===== src/rtl/res_packer.sv =====
// res_packer: collects the adder result stream, packs bytes LSB-first into
// 32-bit words, tracks per-packet byte count and 16-bit checksum, and
// buffers packed words in a small FIFO for the software-side drain.
module res_packer #(
    parameter int unsigned PKT_BYTES  = 512,
    parameter int unsigned FIFO_DEPTH = 16
) (
    input  logic        clk_i,
    input  logic        reset_i,
    input  logic [7:0]  res_i,
    input  logic        res_vld_i,
    input  logic        word_rdy_i,
    output logic [31:0] word_o,
    output logic        word_vld_o,
    output logic        pkt_done_o,
    output logic [15:0] pkt_sum_o,
    output logic [15:0] byte_cnt_o,
    output logic        overflow_o
);

    localparam int unsigned AW       = $clog2(FIFO_DEPTH);
    localparam logic [15:0] LAST_IDX = 16'(PKT_BYTES - 1);
    localparam logic [AW:0] FULL_CNT = (AW + 1)'(FIFO_DEPTH);

    localparam logic [0:0] ST_IDLE    = 1'b0;
    localparam logic [0:0] ST_COLLECT = 1'b1;

    logic [0:0]    state_q, state_d;
    logic [15:0]   byte_cnt_q, byte_cnt_d;
    logic [31:0]   pack_q, pack_d;
    logic [15:0]   run_sum_q, run_sum_d;
    logic [15:0]   pkt_sum_q, pkt_sum_d;
    logic          pkt_done_q, pkt_done_d;
    logic          overflow_q, overflow_d;
    logic [AW-1:0] wr_ptr_q, wr_ptr_d;
    logic [AW-1:0] rd_ptr_q, rd_ptr_d;
    logic [AW:0]   count_q, count_d;
    logic [31:0]   mem_q [FIFO_DEPTH];

    logic [1:0]    lane;
    logic [15:0]   sum_inc;
    logic          is_last;
    logic          push;
    logic          pop;
    logic          full;
    logic          push_ok;

    // Byte acceptance: lane write, counting, checksum and packet completion
    always_comb begin
        lane       = byte_cnt_q[1:0];
        sum_inc    = run_sum_q + {8'd0, res_i};
        is_last    = res_vld_i && (byte_cnt_q == LAST_IDX);
        push       = res_vld_i && (lane == 2'd3);
        pack_d     = pack_q;
        byte_cnt_d = byte_cnt_q;
        run_sum_d  = run_sum_q;
        pkt_sum_d  = pkt_sum_q;
        pkt_done_d = 1'b0;
        if (res_vld_i) begin
            pack_d[{lane, 3'b000} +: 8] = res_i;
            if (is_last) begin
                byte_cnt_d = '0;
                run_sum_d  = '0;
                pkt_sum_d  = sum_inc;
                pkt_done_d = 1'b1;
            end else begin
                byte_cnt_d = byte_cnt_q + 16'd1;
                run_sum_d  = sum_inc;
            end
        end
    end

    // Packet FSM: opens on the first valid byte, closes on the last one
    always_comb begin
        state_d = state_q;
        case (state_q)
            ST_IDLE:    if (res_vld_i) state_d = ST_COLLECT;
            ST_COLLECT: if (is_last)   state_d = ST_IDLE;
            default:    state_d = ST_IDLE;
        endcase
    end

    // FIFO control; a push into a full FIFO still succeeds if the head pops
    always_comb begin
        full       = (count_q == FULL_CNT);
        pop        = word_rdy_i && (count_q != '0);
        push_ok    = push && (!full || pop);
        overflow_d = overflow_q || (push && full && !pop);
        wr_ptr_d   = push_ok ? wr_ptr_q + 1'b1 : wr_ptr_q;
        rd_ptr_d   = pop     ? rd_ptr_q + 1'b1 : rd_ptr_q;
        count_d    = count_q;
        if (push_ok && !pop) count_d = count_q + 1'b1;
        if (!push_ok && pop) count_d = count_q - 1'b1;
    end

    // State registers, cleared asynchronously
    always_ff @(posedge clk_i or posedge reset_i) begin
        if (reset_i) begin
            state_q    <= ST_IDLE;
            byte_cnt_q <= '0;
            pack_q     <= '0;
            run_sum_q  <= '0;
            pkt_sum_q  <= '0;
            pkt_done_q <= 1'b0;
            overflow_q <= 1'b0;
            wr_ptr_q   <= '0;
            rd_ptr_q   <= '0;
            count_q    <= '0;
        end else begin
            state_q    <= state_d;
            byte_cnt_q <= byte_cnt_d;
            pack_q     <= pack_d;
            run_sum_q  <= run_sum_d;
            pkt_sum_q  <= pkt_sum_d;
            pkt_done_q <= pkt_done_d;
            overflow_q <= overflow_d;
            wr_ptr_q   <= wr_ptr_d;
            rd_ptr_q   <= rd_ptr_d;
            count_q    <= count_d;
        end
    end

    // FIFO storage; contents are masked by the empty flag, so no reset needed
    always_ff @(posedge clk_i) begin
        if (push_ok) mem_q[wr_ptr_q] <= pack_d;
    end

    assign word_vld_o = (count_q != '0);
    assign word_o     = word_vld_o ? mem_q[rd_ptr_q] : '0;
    assign pkt_done_o = pkt_done_q;
    assign pkt_sum_o  = pkt_sum_q;
    assign byte_cnt_o = byte_cnt_q;
    assign overflow_o = overflow_q;

endmodule


===== config.mk =====
export PLATFORM = asap7
export DESIGN_NAME = res_packer
export DESIGN_NICKNAME = d
export VERILOG_FILES = /design/src/rtl/res_packer.sv
export SDC_FILE = /design/constraint.sdc
export NUM_CORES = 1
export LEC_CHECK = 0
export ABC_CLOCK_PERIOD_IN_PS = 375
export BUFFER_PORTS_ARGS = -buffer_cell BUFx2_ASAP7_75t_R
export CAP_MARGIN = 20
export CORE_MARGIN = 0.5
export CORE_UTILIZATION = 64
export CORNER = BC
export CTS_BUF_LIST = BUFx4_ASAP7_75t_R BUFx8_ASAP7_75t_R
export CTS_CLUSTER_SIZE = 24
export DETAILED_ROUTE_END_ITERATION = 16
export PLACE_DENSITY_LB_ADDON = 0.08
export SLEW_MARGIN = 10
export SYNTH_ARGS = -nofsm -noshare
export SYNTH_HDL_FRONTEND = slang
export SYNTH_SLANG_ARGS = --single-unit

===== constraint.sdc =====
# times in ps, capacitances in fF
create_clock -name clk_i -period 375 [get_ports clk_i]
set_clock_uncertainty 15 [all_clocks]
set_input_delay 0 -clock clk_i [delete_from_list [all_inputs] [get_ports clk_i]]
set_output_delay 0 -clock clk_i [all_outputs]
set_load 1 [all_outputs]

## Word level (Yosys, flattened, before mapping)

Memory sizes are Yosys's and may differ from the RTL's.
Index checks and enable logic that the tools add are counted.

- Register bits after elaboration: 95
- Memory bits (writable): 512
- Output and inout bits: 67
- Memories: 1

- Add/subtract/negate cells: 7
- Equality and inequality tests: 3
- Shift operators: 2
- Muxes and demuxes: 11
- Reductions and logical operators: 16

Memory list:

| memory | words | width | rd ports | clocked after Yosys merged registers in | write ports | line | RTL |
|---|---|---|---|---|---|---|---|
| mem_q | 16 | 32 | 1 | 0 | 1 | 38 | `logic [31:0] mem_q [FIFO_DEPTH];` |

Operator list:

| operator | number |
|---|---|
| 32-bit 2-to-1 mux | 2 |
| 32-bit bitwise mux | 1 |
| 16-bit 2-to-1 mux | 2 |
| 8-bit by 7-bit variable shift with 32-bit output, first input constant | 1 |
| 8-bit by 7-bit indexed part select with 32-bit output | 1 |
| 16-bit by 1-bit adder with 16-bit output, second input constant | 1 |
| 16-bit by 8-bit adder with 16-bit output | 1 |
| 16-bit by 9-bit equality test with 1-bit output, second input constant | 1 |
| 5-bit 2-to-1 mux | 2 |
| 4-bit by 1-bit adder with 4-bit output, second input constant | 2 |
| 1-bit logical AND | 8 |
| 5-bit negator with 7-bit output | 1 |
| 5-bit by 1-bit adder with 5-bit output, second input constant | 1 |
| 5-bit equality test, second input constant | 1 |
| 5-bit nonzero test | 1 |
| 5-bit by 1-bit subtractor with 5-bit output, second input constant | 1 |
| 1-bit 2-to-1 mux | 4 |
| 1-bit logical NOT | 3 |
| 2-bit equality test, second input constant | 1 |
| 1-bit logical OR | 2 |
| 2-bit AND reduction | 1 |
| 2-bit nonzero test | 1 |

## Longest topological paths before layout

Gate-level depths: netlist of the first run.

- Depth in word-level cells: 7
- Depth in mapped cells: 11

## Worst setup path after synthesis of the first run

OpenSTA, ideal clock, no wires.

- Kind: flip-flop to flip-flop
- From: reg count_q[3]
- To: reg count_q[3]
- Arrival: 241.4 ps
- Required time: 345.3 ps
- Path slack: 103.9 ps
- Cell stages (with the launch flop): 12
- Buffers on the path: 1
- Period minus slack after synthesis: 271.1 ps
- Cell sequence: DFFASRHQNx1 AND4x1 NAND2x1 AND3x1 BUFx2 FAx1 INVx1 FAx1 INVx1 AND3x1 AO21x1 XNOR2x2

- Word-level cells in the longest chain between the ends: 7
- Elaborated cells on any way between the ends: 15
- Classes of those cells: 2 x add/sub; 1 x eq/ne; 2 x mux; 10 x reduce/logical

RTL lines:

| what | line | RTL |
|---|---|---|
| start: declaration | 37 | `logic [AW:0] count_q, count_d;` |
| start signal: assignment | 119 | `count_q <= count_d;` |
| parallel branches: the longest is 7 deep, another holds 5-bit by 1-bit adder with 5-bit output | - |  |

Several ways; the timed one is not identified. The select of a mux whose other input is x is not followed.
A chain may end at the register's enable or synchronous reset.

## Worst setup path after layout of the first run

- From: reg rd_ptr_q[1]
- To: out word_o[17]

- Word-level cells in the longest chain between the ends: 2

RTL lines:

| what | line | RTL |
|---|---|---|
| start: declaration | 36 | `logic [AW-1:0] rd_ptr_q, rd_ptr_d;` |
| start signal: assignment | 118 | `rd_ptr_q <= rd_ptr_d;` |
| memory 16 x 32 bit | - |  |
| 32-bit 2-to-1 mux | 129 | `assign word_o = word_vld_o ? mem_q[rd_ptr_q] : '0;` |
| end: declaration | 13 | `output logic [31:0] word_o,` |

No other way between the ends.

==> results.tsv, run 1 <==
metric	value	unit
vias in the first global route	26400	
GRT overflow	0	
row count	95	
die width	26.8	um
Tmin final	355	ps
Die H	26.8	um
WHS	3.53	ps
Clock Tree Buf Depth	3	
Root Driver	BUFx8	
count of cell types in the netlist	42	
hold_buf cts	53	
r2r setup slk	37	ps
max_cap viols	0	
I/O pins	79	
First DRT Iteration DRCs	624	
Crit Path Max Fanout	52	
clock insertion delay at the later pin of the skew report	70	ps
sequential share of the synthesized area	0.437	
share of cells above drive strength 1	0.364	
CP Capture Type	output port	
RSZ-0062 raised after global routing	no	
drt wl/cell	2.60	um
Setup WS post-layout	20.5	ps
DRT Pass-1 Iters	5	
largest net degree at the start of global routing	87	
post-cts resize count	0	
M3 Usage GRT	0.321	
gr usage total	0.160	
final wirelength	9580	um
setup TNS	0	ps
# clock sinks	607	
H-tree levels	3	
hpwl dp	5820	um
required time worst endpoint	360	ps
Post-route DRC	0	
nets	3406	
Placement Setup Slack	55.0	ps
GRT busiest layer	M2	
synth warn	1	
FFs w/ async S/R, synth	0.157	
flops & latches, synth	607	
Vias/cell	8.12	
WP data arrival	340	ps
critical path type	reg2out	
Initial Util	0.644	
core area	659	um2
Synth Cell Area	424	um2
Setup-failing EPs final	0	
FF-to-FF path depth	8	
Slew Limit Fails	0	
M2 usage	0.401	
Area Overhead vs Synth	6.38	%
Total Power	13.9	mW
Commonest cells post-synth	NAND2x1 (632), OA21x2 (558), DFFHQNx1 (512)	
status	completed	
Max Clock Freq	2820	MHz
Buffers on Ports	78	
Hold WC Path Type	in2async	
Num CTS Buffers	71	
CTS tree	built	
top cells by area, synth	DFFHQNx1 (35%), OA21x2 (13%), NAND2x1 (13%)	
Setup Buffers After CTS	0	
Leakage	284	nW
ANT cells	0	
Die ar.	716	um2
Tcrit/Tclk final	0.945	
R2R Path Start	byte_cnt_o[0]	
peak supply drop	9130	uV
Placer Congestion	0.573	
r2r endpoint	mem_q[3][4]	
Primary FF master, synth	DFFHQNx1	
CP Launch Type	flip-flop	
Clock transition at path regs	13	ps
Via Count	29900	
measured slew at the worst slew-check pin	194	ps
Detail Route Antenna Nets	0	
PD cells	30700	nW/um2
Synth top area share	0.352	
final hold vios	0	
first-pass GRT wire length	14400	um
Rel. slew slack	0.395	
post-synth top area cell	DFFHQNx1	
synthesized netlist cell count	3291	
M4 Usage GRT	0.0371	
Mapped Avg Cell Area	0.129	um2
top-count cell post-synth	NAND2x1	
placed cells by master, fill, tap and decap left out, types with 52 or more instances in the layout:
| master | netlist | layout |
|---|---|---|
| DFFHQNx1 | 512 | 512 |
| OA211x2 | 260 | 260 |
| TIEHIx1 | 1 | 95 |
| OR3x1 | 114 | 110 |
| OA21x2 | 558 | 558 |
| BUFx3 | 27 | 52 |
| AND3x1 | 58 | 57 |
| INVx1 | 329 | 326 |
| DFFASRHQNx1 | 95 | 95 |
| NOR2x1 | 72 | 72 |
| BUFx8 | 0 | 90 |
| NAND2x1 | 632 | 630 |
| AO21x1 | 251 | 251 |
| BUFx2 | 236 | 131 |
how the worst max path moves through the flow:
stage                              from           end  cells after the start
after floorplan              count_q[3]    count_q[3]                     11
after global placement    byte_cnt_o[0]   mem_q[3][4]                      8
after detailed placement  byte_cnt_o[0]  mem_q[8][23]                      8
after CTS                   rd_ptr_q[1]    word_o[11]                      8
after global routing        rd_ptr_q[1]     word_o[2]                      8
final                       rd_ptr_q[1]    word_o[17]                      7
state kept, by name (all words and copies together), names as in the netlist:
register,cells
rd_ptr_q,4
pack_q,32
pkt_done_o,1
wr_ptr_q,4
overflow_o,1
pkt_sum_o,16
count_q,5
run_sum_q,16
mem_q,512
byte_cnt_o,16
through the flow:
step | cells | cell area (um2) | utilization
global route | 3681 | 452 | 0.685
global placement | 3503 | 429 | 0.650
CTS | 3681 | 452 | 0.685
detailed placement | 3503 | 429 | 0.650
floorplan | 3385 | 429 | -
finish | 3681 | 452 | 0.685
cell type report:
cell class / count / area, um2
fillers: 3379 / 208
well taps: 238 / 6.94
clock inverters: 7 / 0.496
repair buffers: 212 / 18.6
flip-flops and latches: 607 / 185
tie cells: 95 / 4.16
multi-input cells: 2074 / 203
clock buffers: 118 / 18.6
inverters: 330 / 14.5
cell families (layout without fill, tap and decap cells):
group           after synthesis  count (layout)  synth area share
simple gates                930             930             0.194
flops                       607             607             0.437
fa+ha+maj                     7               7           0.00268
other cells                   1              95          0.000103
compound gates             1099            1099             0.267
xor+xnor                     38              38            0.0144
buf+inv                     609             667            0.0856
metal layers:
layer  part of all wire  vias to the layer above  wire length [um]
M1                    -                    11000                 -
M2                 0.36                    16600              3480
M3                 0.48                     2117              4610
M4                 0.13                      192              1290
M5                0.018                        7               173
M6               0.0024                        0                23
M7                    0                        -                 0
report_power, final:
| part | leakage [nW] | switching (mW) | internal (mW) |
|---|---|---|---|
| clock network | 16.2 | 0.891 | 1.26 |
| registers | 83.1 | 0.755 | 4.35 |
| logic | 185 | 3.11 | 3.51 |
worst max-delay path: stages (launching register included):
cell and delay [ps]:
DFFASRHQNx1 49, BUFx6f 23, BUFx6f 30, OA211x2 38, OR3x1 22, OA211x2 27, OA21x2 19, BUFx2 14
Note: power is estimated with default switching activity, not from simulation.
==> inputs of run 2 (changes only) <==
- CORE_UTILIZATION: 64 -> 45
==> run 2 against run 1 <==
Compared with the run above: sequential power hardly changed; critical path type unchanged; count of clock-buffer cells in the layout grew 6; largest cell class unchanged; sequential share of layout area shrank 0.089 points; non-clock buffer count is 7 lower; power up 0.33%; sequential cell count did not move.
==> results.tsv, run 2 (synthesis gave the netlist of run 1 again) <==
metric	value	unit
max reg flops	512	
gr usage total	0.121	
slowest CP cell	DFFASRHQNx1	
Max Clock Freq	2800	MHz
Clock transition at path regs	12	ps
Setup-failing EPs final	0	
Via Count	29600	
Root Driver	BUFx8	
final hold vios	0	
Tcrit/Tclk final	0.952	
Die ar.	1010	um2
peak supply drop	9760	uV
hold_buf cts	52	
Crit Path Max Fanout	82	
measured slew at the worst slew-check pin	169	ps
Post-route DRC	0	
Clock Tree Buf Depth	3	
CTS tree	built	
WP data arrival	342	ps
clock insertion delay at the later pin of the skew report	70	ps
Tmin final	357	ps
nets	3403	
post-cts resize count	0	
largest net degree at the start of global routing	131	
die width	31.7	um
Top reg by flops	mem_q	
vias in the first global route	26000	
Initial Util	0.454	
first-pass GRT wire length	15100	um
status	completed	
row count	113	
# clock sinks	607	
crit-path cells	BUFx6f -> BUFx6f -> NOR2x1 -> AO21x1 -> AO21x1 -> OA211x2 -> OA21x2 -> BUFx2	
Setup Buffers After CTS	0	
hpwl dp	5970	um
Area Overhead vs Synth	6.62	%
final wirelength	10300	um
Placer Congestion	0.547	
Largest delay share family, worst path	compound AO/OA/AOI/OAI gates	
First DRT Iteration DRCs	520	
DRT Pass-1 Iters	5	
H-tree levels	3	
most common cell after layout, fill and taps aside	NAND2x1	
core area	936	um2
Rel. slew slack	0.473	
required time worst endpoint	360	ps
GRT overflow	0	
CP peak stage delay	48	ps
Leakage	283	nW
Vias/cell	7.94	
Hold WC Path Type	in2reg	
Buffers on Ports	78	
PD cells	30800	nW/um2
I/O pins	79	
Slew Limit Fails	0	
critical path type	reg2out	
Setup WS post-layout	18.2	ps
CP Launch Type	flip-flop	
RSZ-0062 raised after global routing	no	
share of cells above drive strength 1	0.363	
setup TNS	0	ps
max_cap viols	0	
biggest regs	mem_q: 512 flops, pack_q: 32 flops	
drt wl/cell	2.75	um
CP Capture Type	output port	
Detail Route Antenna Nets	0	
Buf/Inv on CP	3	
Num CTS Buffers	75	
ANT cells	0	
Placement Setup Slack	46.3	ps
Die H	31.7	um
commonest cells after routing, fill and taps aside	NAND2x1 (630), OA21x2 (558), DFFHQNx1 (512)	
-- run 2: power breakdown --
part / internal [mW] / total, mW / switching, mW
registers: 4.35 / 5.09 / 0.741
clock network: 1.29 / 2.20 / 0.900
logic: 3.50 / 6.63 / 3.14
total: 9.14 / 13.9 / 4.78
-- run 2: metrics by stage --
step / instances / utilization / area, um2 / total power, mW / hold slack, ps
3_3_place_gp: 3542 / 0.459 / 429 / 11.7 / 18.0
6_report: 3725 / 0.484 / 453 / 13.9 / 9.14
5_1_grt: 3725 / 0.484 / 453 / 14.4 / 5.35
2_1_floorplan: 3385 / - / 429 / 10.9 / -2.99
3_5_place_dp: 3542 / 0.459 / 429 / 11.7 / 18.4
4_1_cts: 3725 / 0.484 / 453 / 13.9 / 2.07
-- run 2: path summary, 6_finish.rpt --
kind                       depth (start not counted)           from      endpoint  slack [ps]
hold reg to reg                                    1   pkt_sum_o[9]  pkt_sum_o[9]          24
setup / recovery                                   8    rd_ptr_q[1]    word_o[28]          18
setup reg to reg                                   8  byte_cnt_o[1]  mem_q[0][17]          41
hold / removal                                     5       res_i[3]    pack_q[11]           9
min in group asynchronous                          9        reset_i     pack_q[5]          13
max in group asynchronous                          9        reset_i     pack_q[7]         268
-- run 2: routing by layer --
layer | routed length [um] | vias up | share of wire | global-route usage
M6 | 0 | 0 | 0 | 0
M7 | 0 | - | 0 | 0
M2 | 4220 | 16900 | 0.41 | 0.305
M1 | - | 11000 | - | -
M5 | 158 | 2 | 0.015 | 0.0187
M4 | 996 | 156 | 0.097 | 0.0272
M3 | 4880 | 1589 | 0.48 | 0.241
-- run 2: area by class of cell --
| type | instances | area [um2] |
|---|---|---|
| tie cells | 95 | 4.16 |
| inverters | 330 | 14.5 |
| clock inverters | 7 | 0.379 |
| clock buffers | 124 | 19.2 |
| multi-input cells | 2074 | 203 |
| repair buffers | 205 | 17.8 |
| flip-flops and latches | 607 | 185 |
| well taps | 283 | 8.25 |
| fillers | 4739 | 483 |
-- run 2: worst register-to-register path, stage by stage, from the launching register on --
cell and delay [ps]:
DFFASRHQNx1 52, INVx1 20, AND3x1 37, AND2x2 27, AND3x1 48, NAND2x2 46
BUFx6f 48, NAND2x1 15, OA21x2 16
==> inputs of run 3 (changes only) <==
- ABC_CLOCK_PERIOD_IN_PS: 375 -> 420
- SLEW_MARGIN: 10 -> 30
- clock period: 375 -> 420 ps (I/O delays scaled with it)
==> run 3 against run 2 <==
Compared with the run above: via count up 0.28%; non-clock buffer count is the same; register-to-register slack better by 48 ps; combinational power is 11% lower; sequential power decreased by 11%; core utilization is essentially flat; clock power fell by 10%; critical endpoint is now word_o[1].
==> results.tsv, run 3 (synthesis gave the netlist of run 1 again) <==
metric	value	unit
critical path type	reg2out	
DRT Pass-1 Iters	6	
Placed Instances	3539	
Tmin final	379	ps
final hold vios	0	
core area	936	um2
CP most frequent cell	OA211x2	
biggest regs	mem_q: 512 flops, pack_q: 32 flops	
Root Driver	BUFx8	
RSZ-0062 raised after global routing	no	
nets	3403	
Area Overhead vs Synth	6.65	%
ANT cells	0	
hpwl dp	6110	um
Clock transition at path regs	11	ps
Detail Route Antenna Nets	0	
Die ar.	1010	um2
max reg flops	512	
Slew Limit Fails	0	
final wirelength	10400	um
H-tree levels	3	
PD cells	27500	nW/um2
# fillers	4766	
Buffers on Ports	78	
Total Power	12.5	mW
CTS tree	built	
Top reg by flops	mem_q	
FF/Latch Area	185	um2
Vias/cell	7.96	
Max Clock Freq	2640	MHz
largest net degree at the start of global routing	131	
vias in the first global route	26200	
Placer Congestion	0.552	
Initial Util	0.454	
Num CTS Buffers	75	
M3 Usage GRT	0.248	
post-cts resize count	0	
GRT busiest layer	M2	
row count	113	
Tcrit/Tclk final	0.903	
clock insertion delay at the later pin of the skew report	71	ps
Post-route DRC	0	
Setup WS post-layout	40.7	ps
slowest CP cell	DFFASRHQNx1	
CP Launch Type	flip-flop	
Crit Path Max Fanout	44	
crit-path cells	INVx2 -> BUFx6f -> OA211x2 -> OR3x1 -> OA211x2 -> OA21x2 -> BUFx2	
Largest delay share family, worst path	buffers and inverters	
CP Capture Type	output port	
I/O pins	79	
die width	31.7	um
WP data arrival	364	ps
Setup-failing EPs final	0	
placed cell areas	429	um2
drt wl/cell	2.79	um
# clock sinks	607	
Final Cell Area	453	um2
Leakage	283	nW
M2 usage	0.306	
max_cap viols	0	
Placement Setup Slack	93.3	ps
Die H	31.7	um
commonest cells after routing, fill and taps aside	NAND2x1 (630), OA21x2 (558), DFFHQNx1 (512)	
Buf/Inv on CP	3	
most common cell after layout, fill and taps aside	NAND2x1	
Via Count	29700	
first-pass GRT wire length	15300	um
First DRT Iteration DRCs	603	
M4 Usage GRT	0.0246	
share of cells above drive strength 1	0.364	
setup TNS	0	ps
gr usage total	0.122	
peak supply drop	8500	uV
required time worst endpoint	405	ps
Hold WC Path Type	in2reg	
Clock Tree Buf Depth	3	
multi-input logic area	203	um2
Final Non-Filler Cells	3728	
Rel. slew slack	0.325	
status	completed	
CP peak stage delay	48	ps
measured slew at the worst slew-check pin	216	ps
WHS	9.95	ps
GRT overflow	0	
fin util	0.484	
==> run 3: cell types whose count changed in the layout (fill, tap and decap cells not counted) <==
| cell | previous run | this run |
|---|---|---|
| BUFx2 | 130 | 133 |
| INVx1 | 329 | 327 |
| BUFx4 | 34 | 37 |
| INVx3 | 1 | 2 |
| BUFx6f | 30 | 27 |
| INVx4 | 0 | 1 |
==> run 3: worst paths after layout <==
kind                               start             to  slack [ps]  cells after the start
setup / recovery             rd_ptr_q[0]      word_o[1]          41                      7
hold / removal                word_rdy_i    rd_ptr_q[0]          10                      8
setup reg to reg           byte_cnt_o[0]   mem_q[3][15]          89                      8
hold reg to reg            pkt_sum_o[13]  pkt_sum_o[13]          23                      1
max in group asynchronous        reset_i     pack_q[13]         300                      9
min in group asynchronous        reset_i      pack_q[8]          17                      9
==> run 3: area by class of cell <==
type	count	share of cell area
Clock inverter	7	0.000998
Tie cell	95	0.00918
Tap cell	283	0.0182
Clock buffer	127	0.0431
Multi-Input combinational cell	2074	0.448
Timing Repair Buffer	205	0.0388
Sequential cell	607	0.409
Inverter	330	0.0320
==> run 3: routing by layer <==
layer | vias to the layer above | wire [um]
M1 | 11000 | -
M2 | 17000 | 4340
M3 | 1484 | 5030
M4 | 170 | 839
M5 | 7 | 182
M6 | 0 | 3
M7 | - | 0
==> run 3: what timing repair did <==
item	4_1_cts	5_1_grt
hold buffers	55	0
endpoints found under the hold margin	353	0
setup buffers	0	0
==> run 3: where the power goes <==
group          leakage, nW  internal [mW]  total (mW)  switching [mW]
registers             83.1           3.88        4.55           0.663
clock network         16.8           1.17        1.98           0.806
logic                  183           3.13        5.93            2.80
total                  283           8.19        12.5            4.27
==> run 3: tightest hold or removal path, stage by stage <==
cell and delay (ps):
BUFx2 10, BUFx2 11, BUFx2 11, BUFx2 12, BUFx2 12, BUFx2 14
NAND2x1 15, XNOR2x2 21
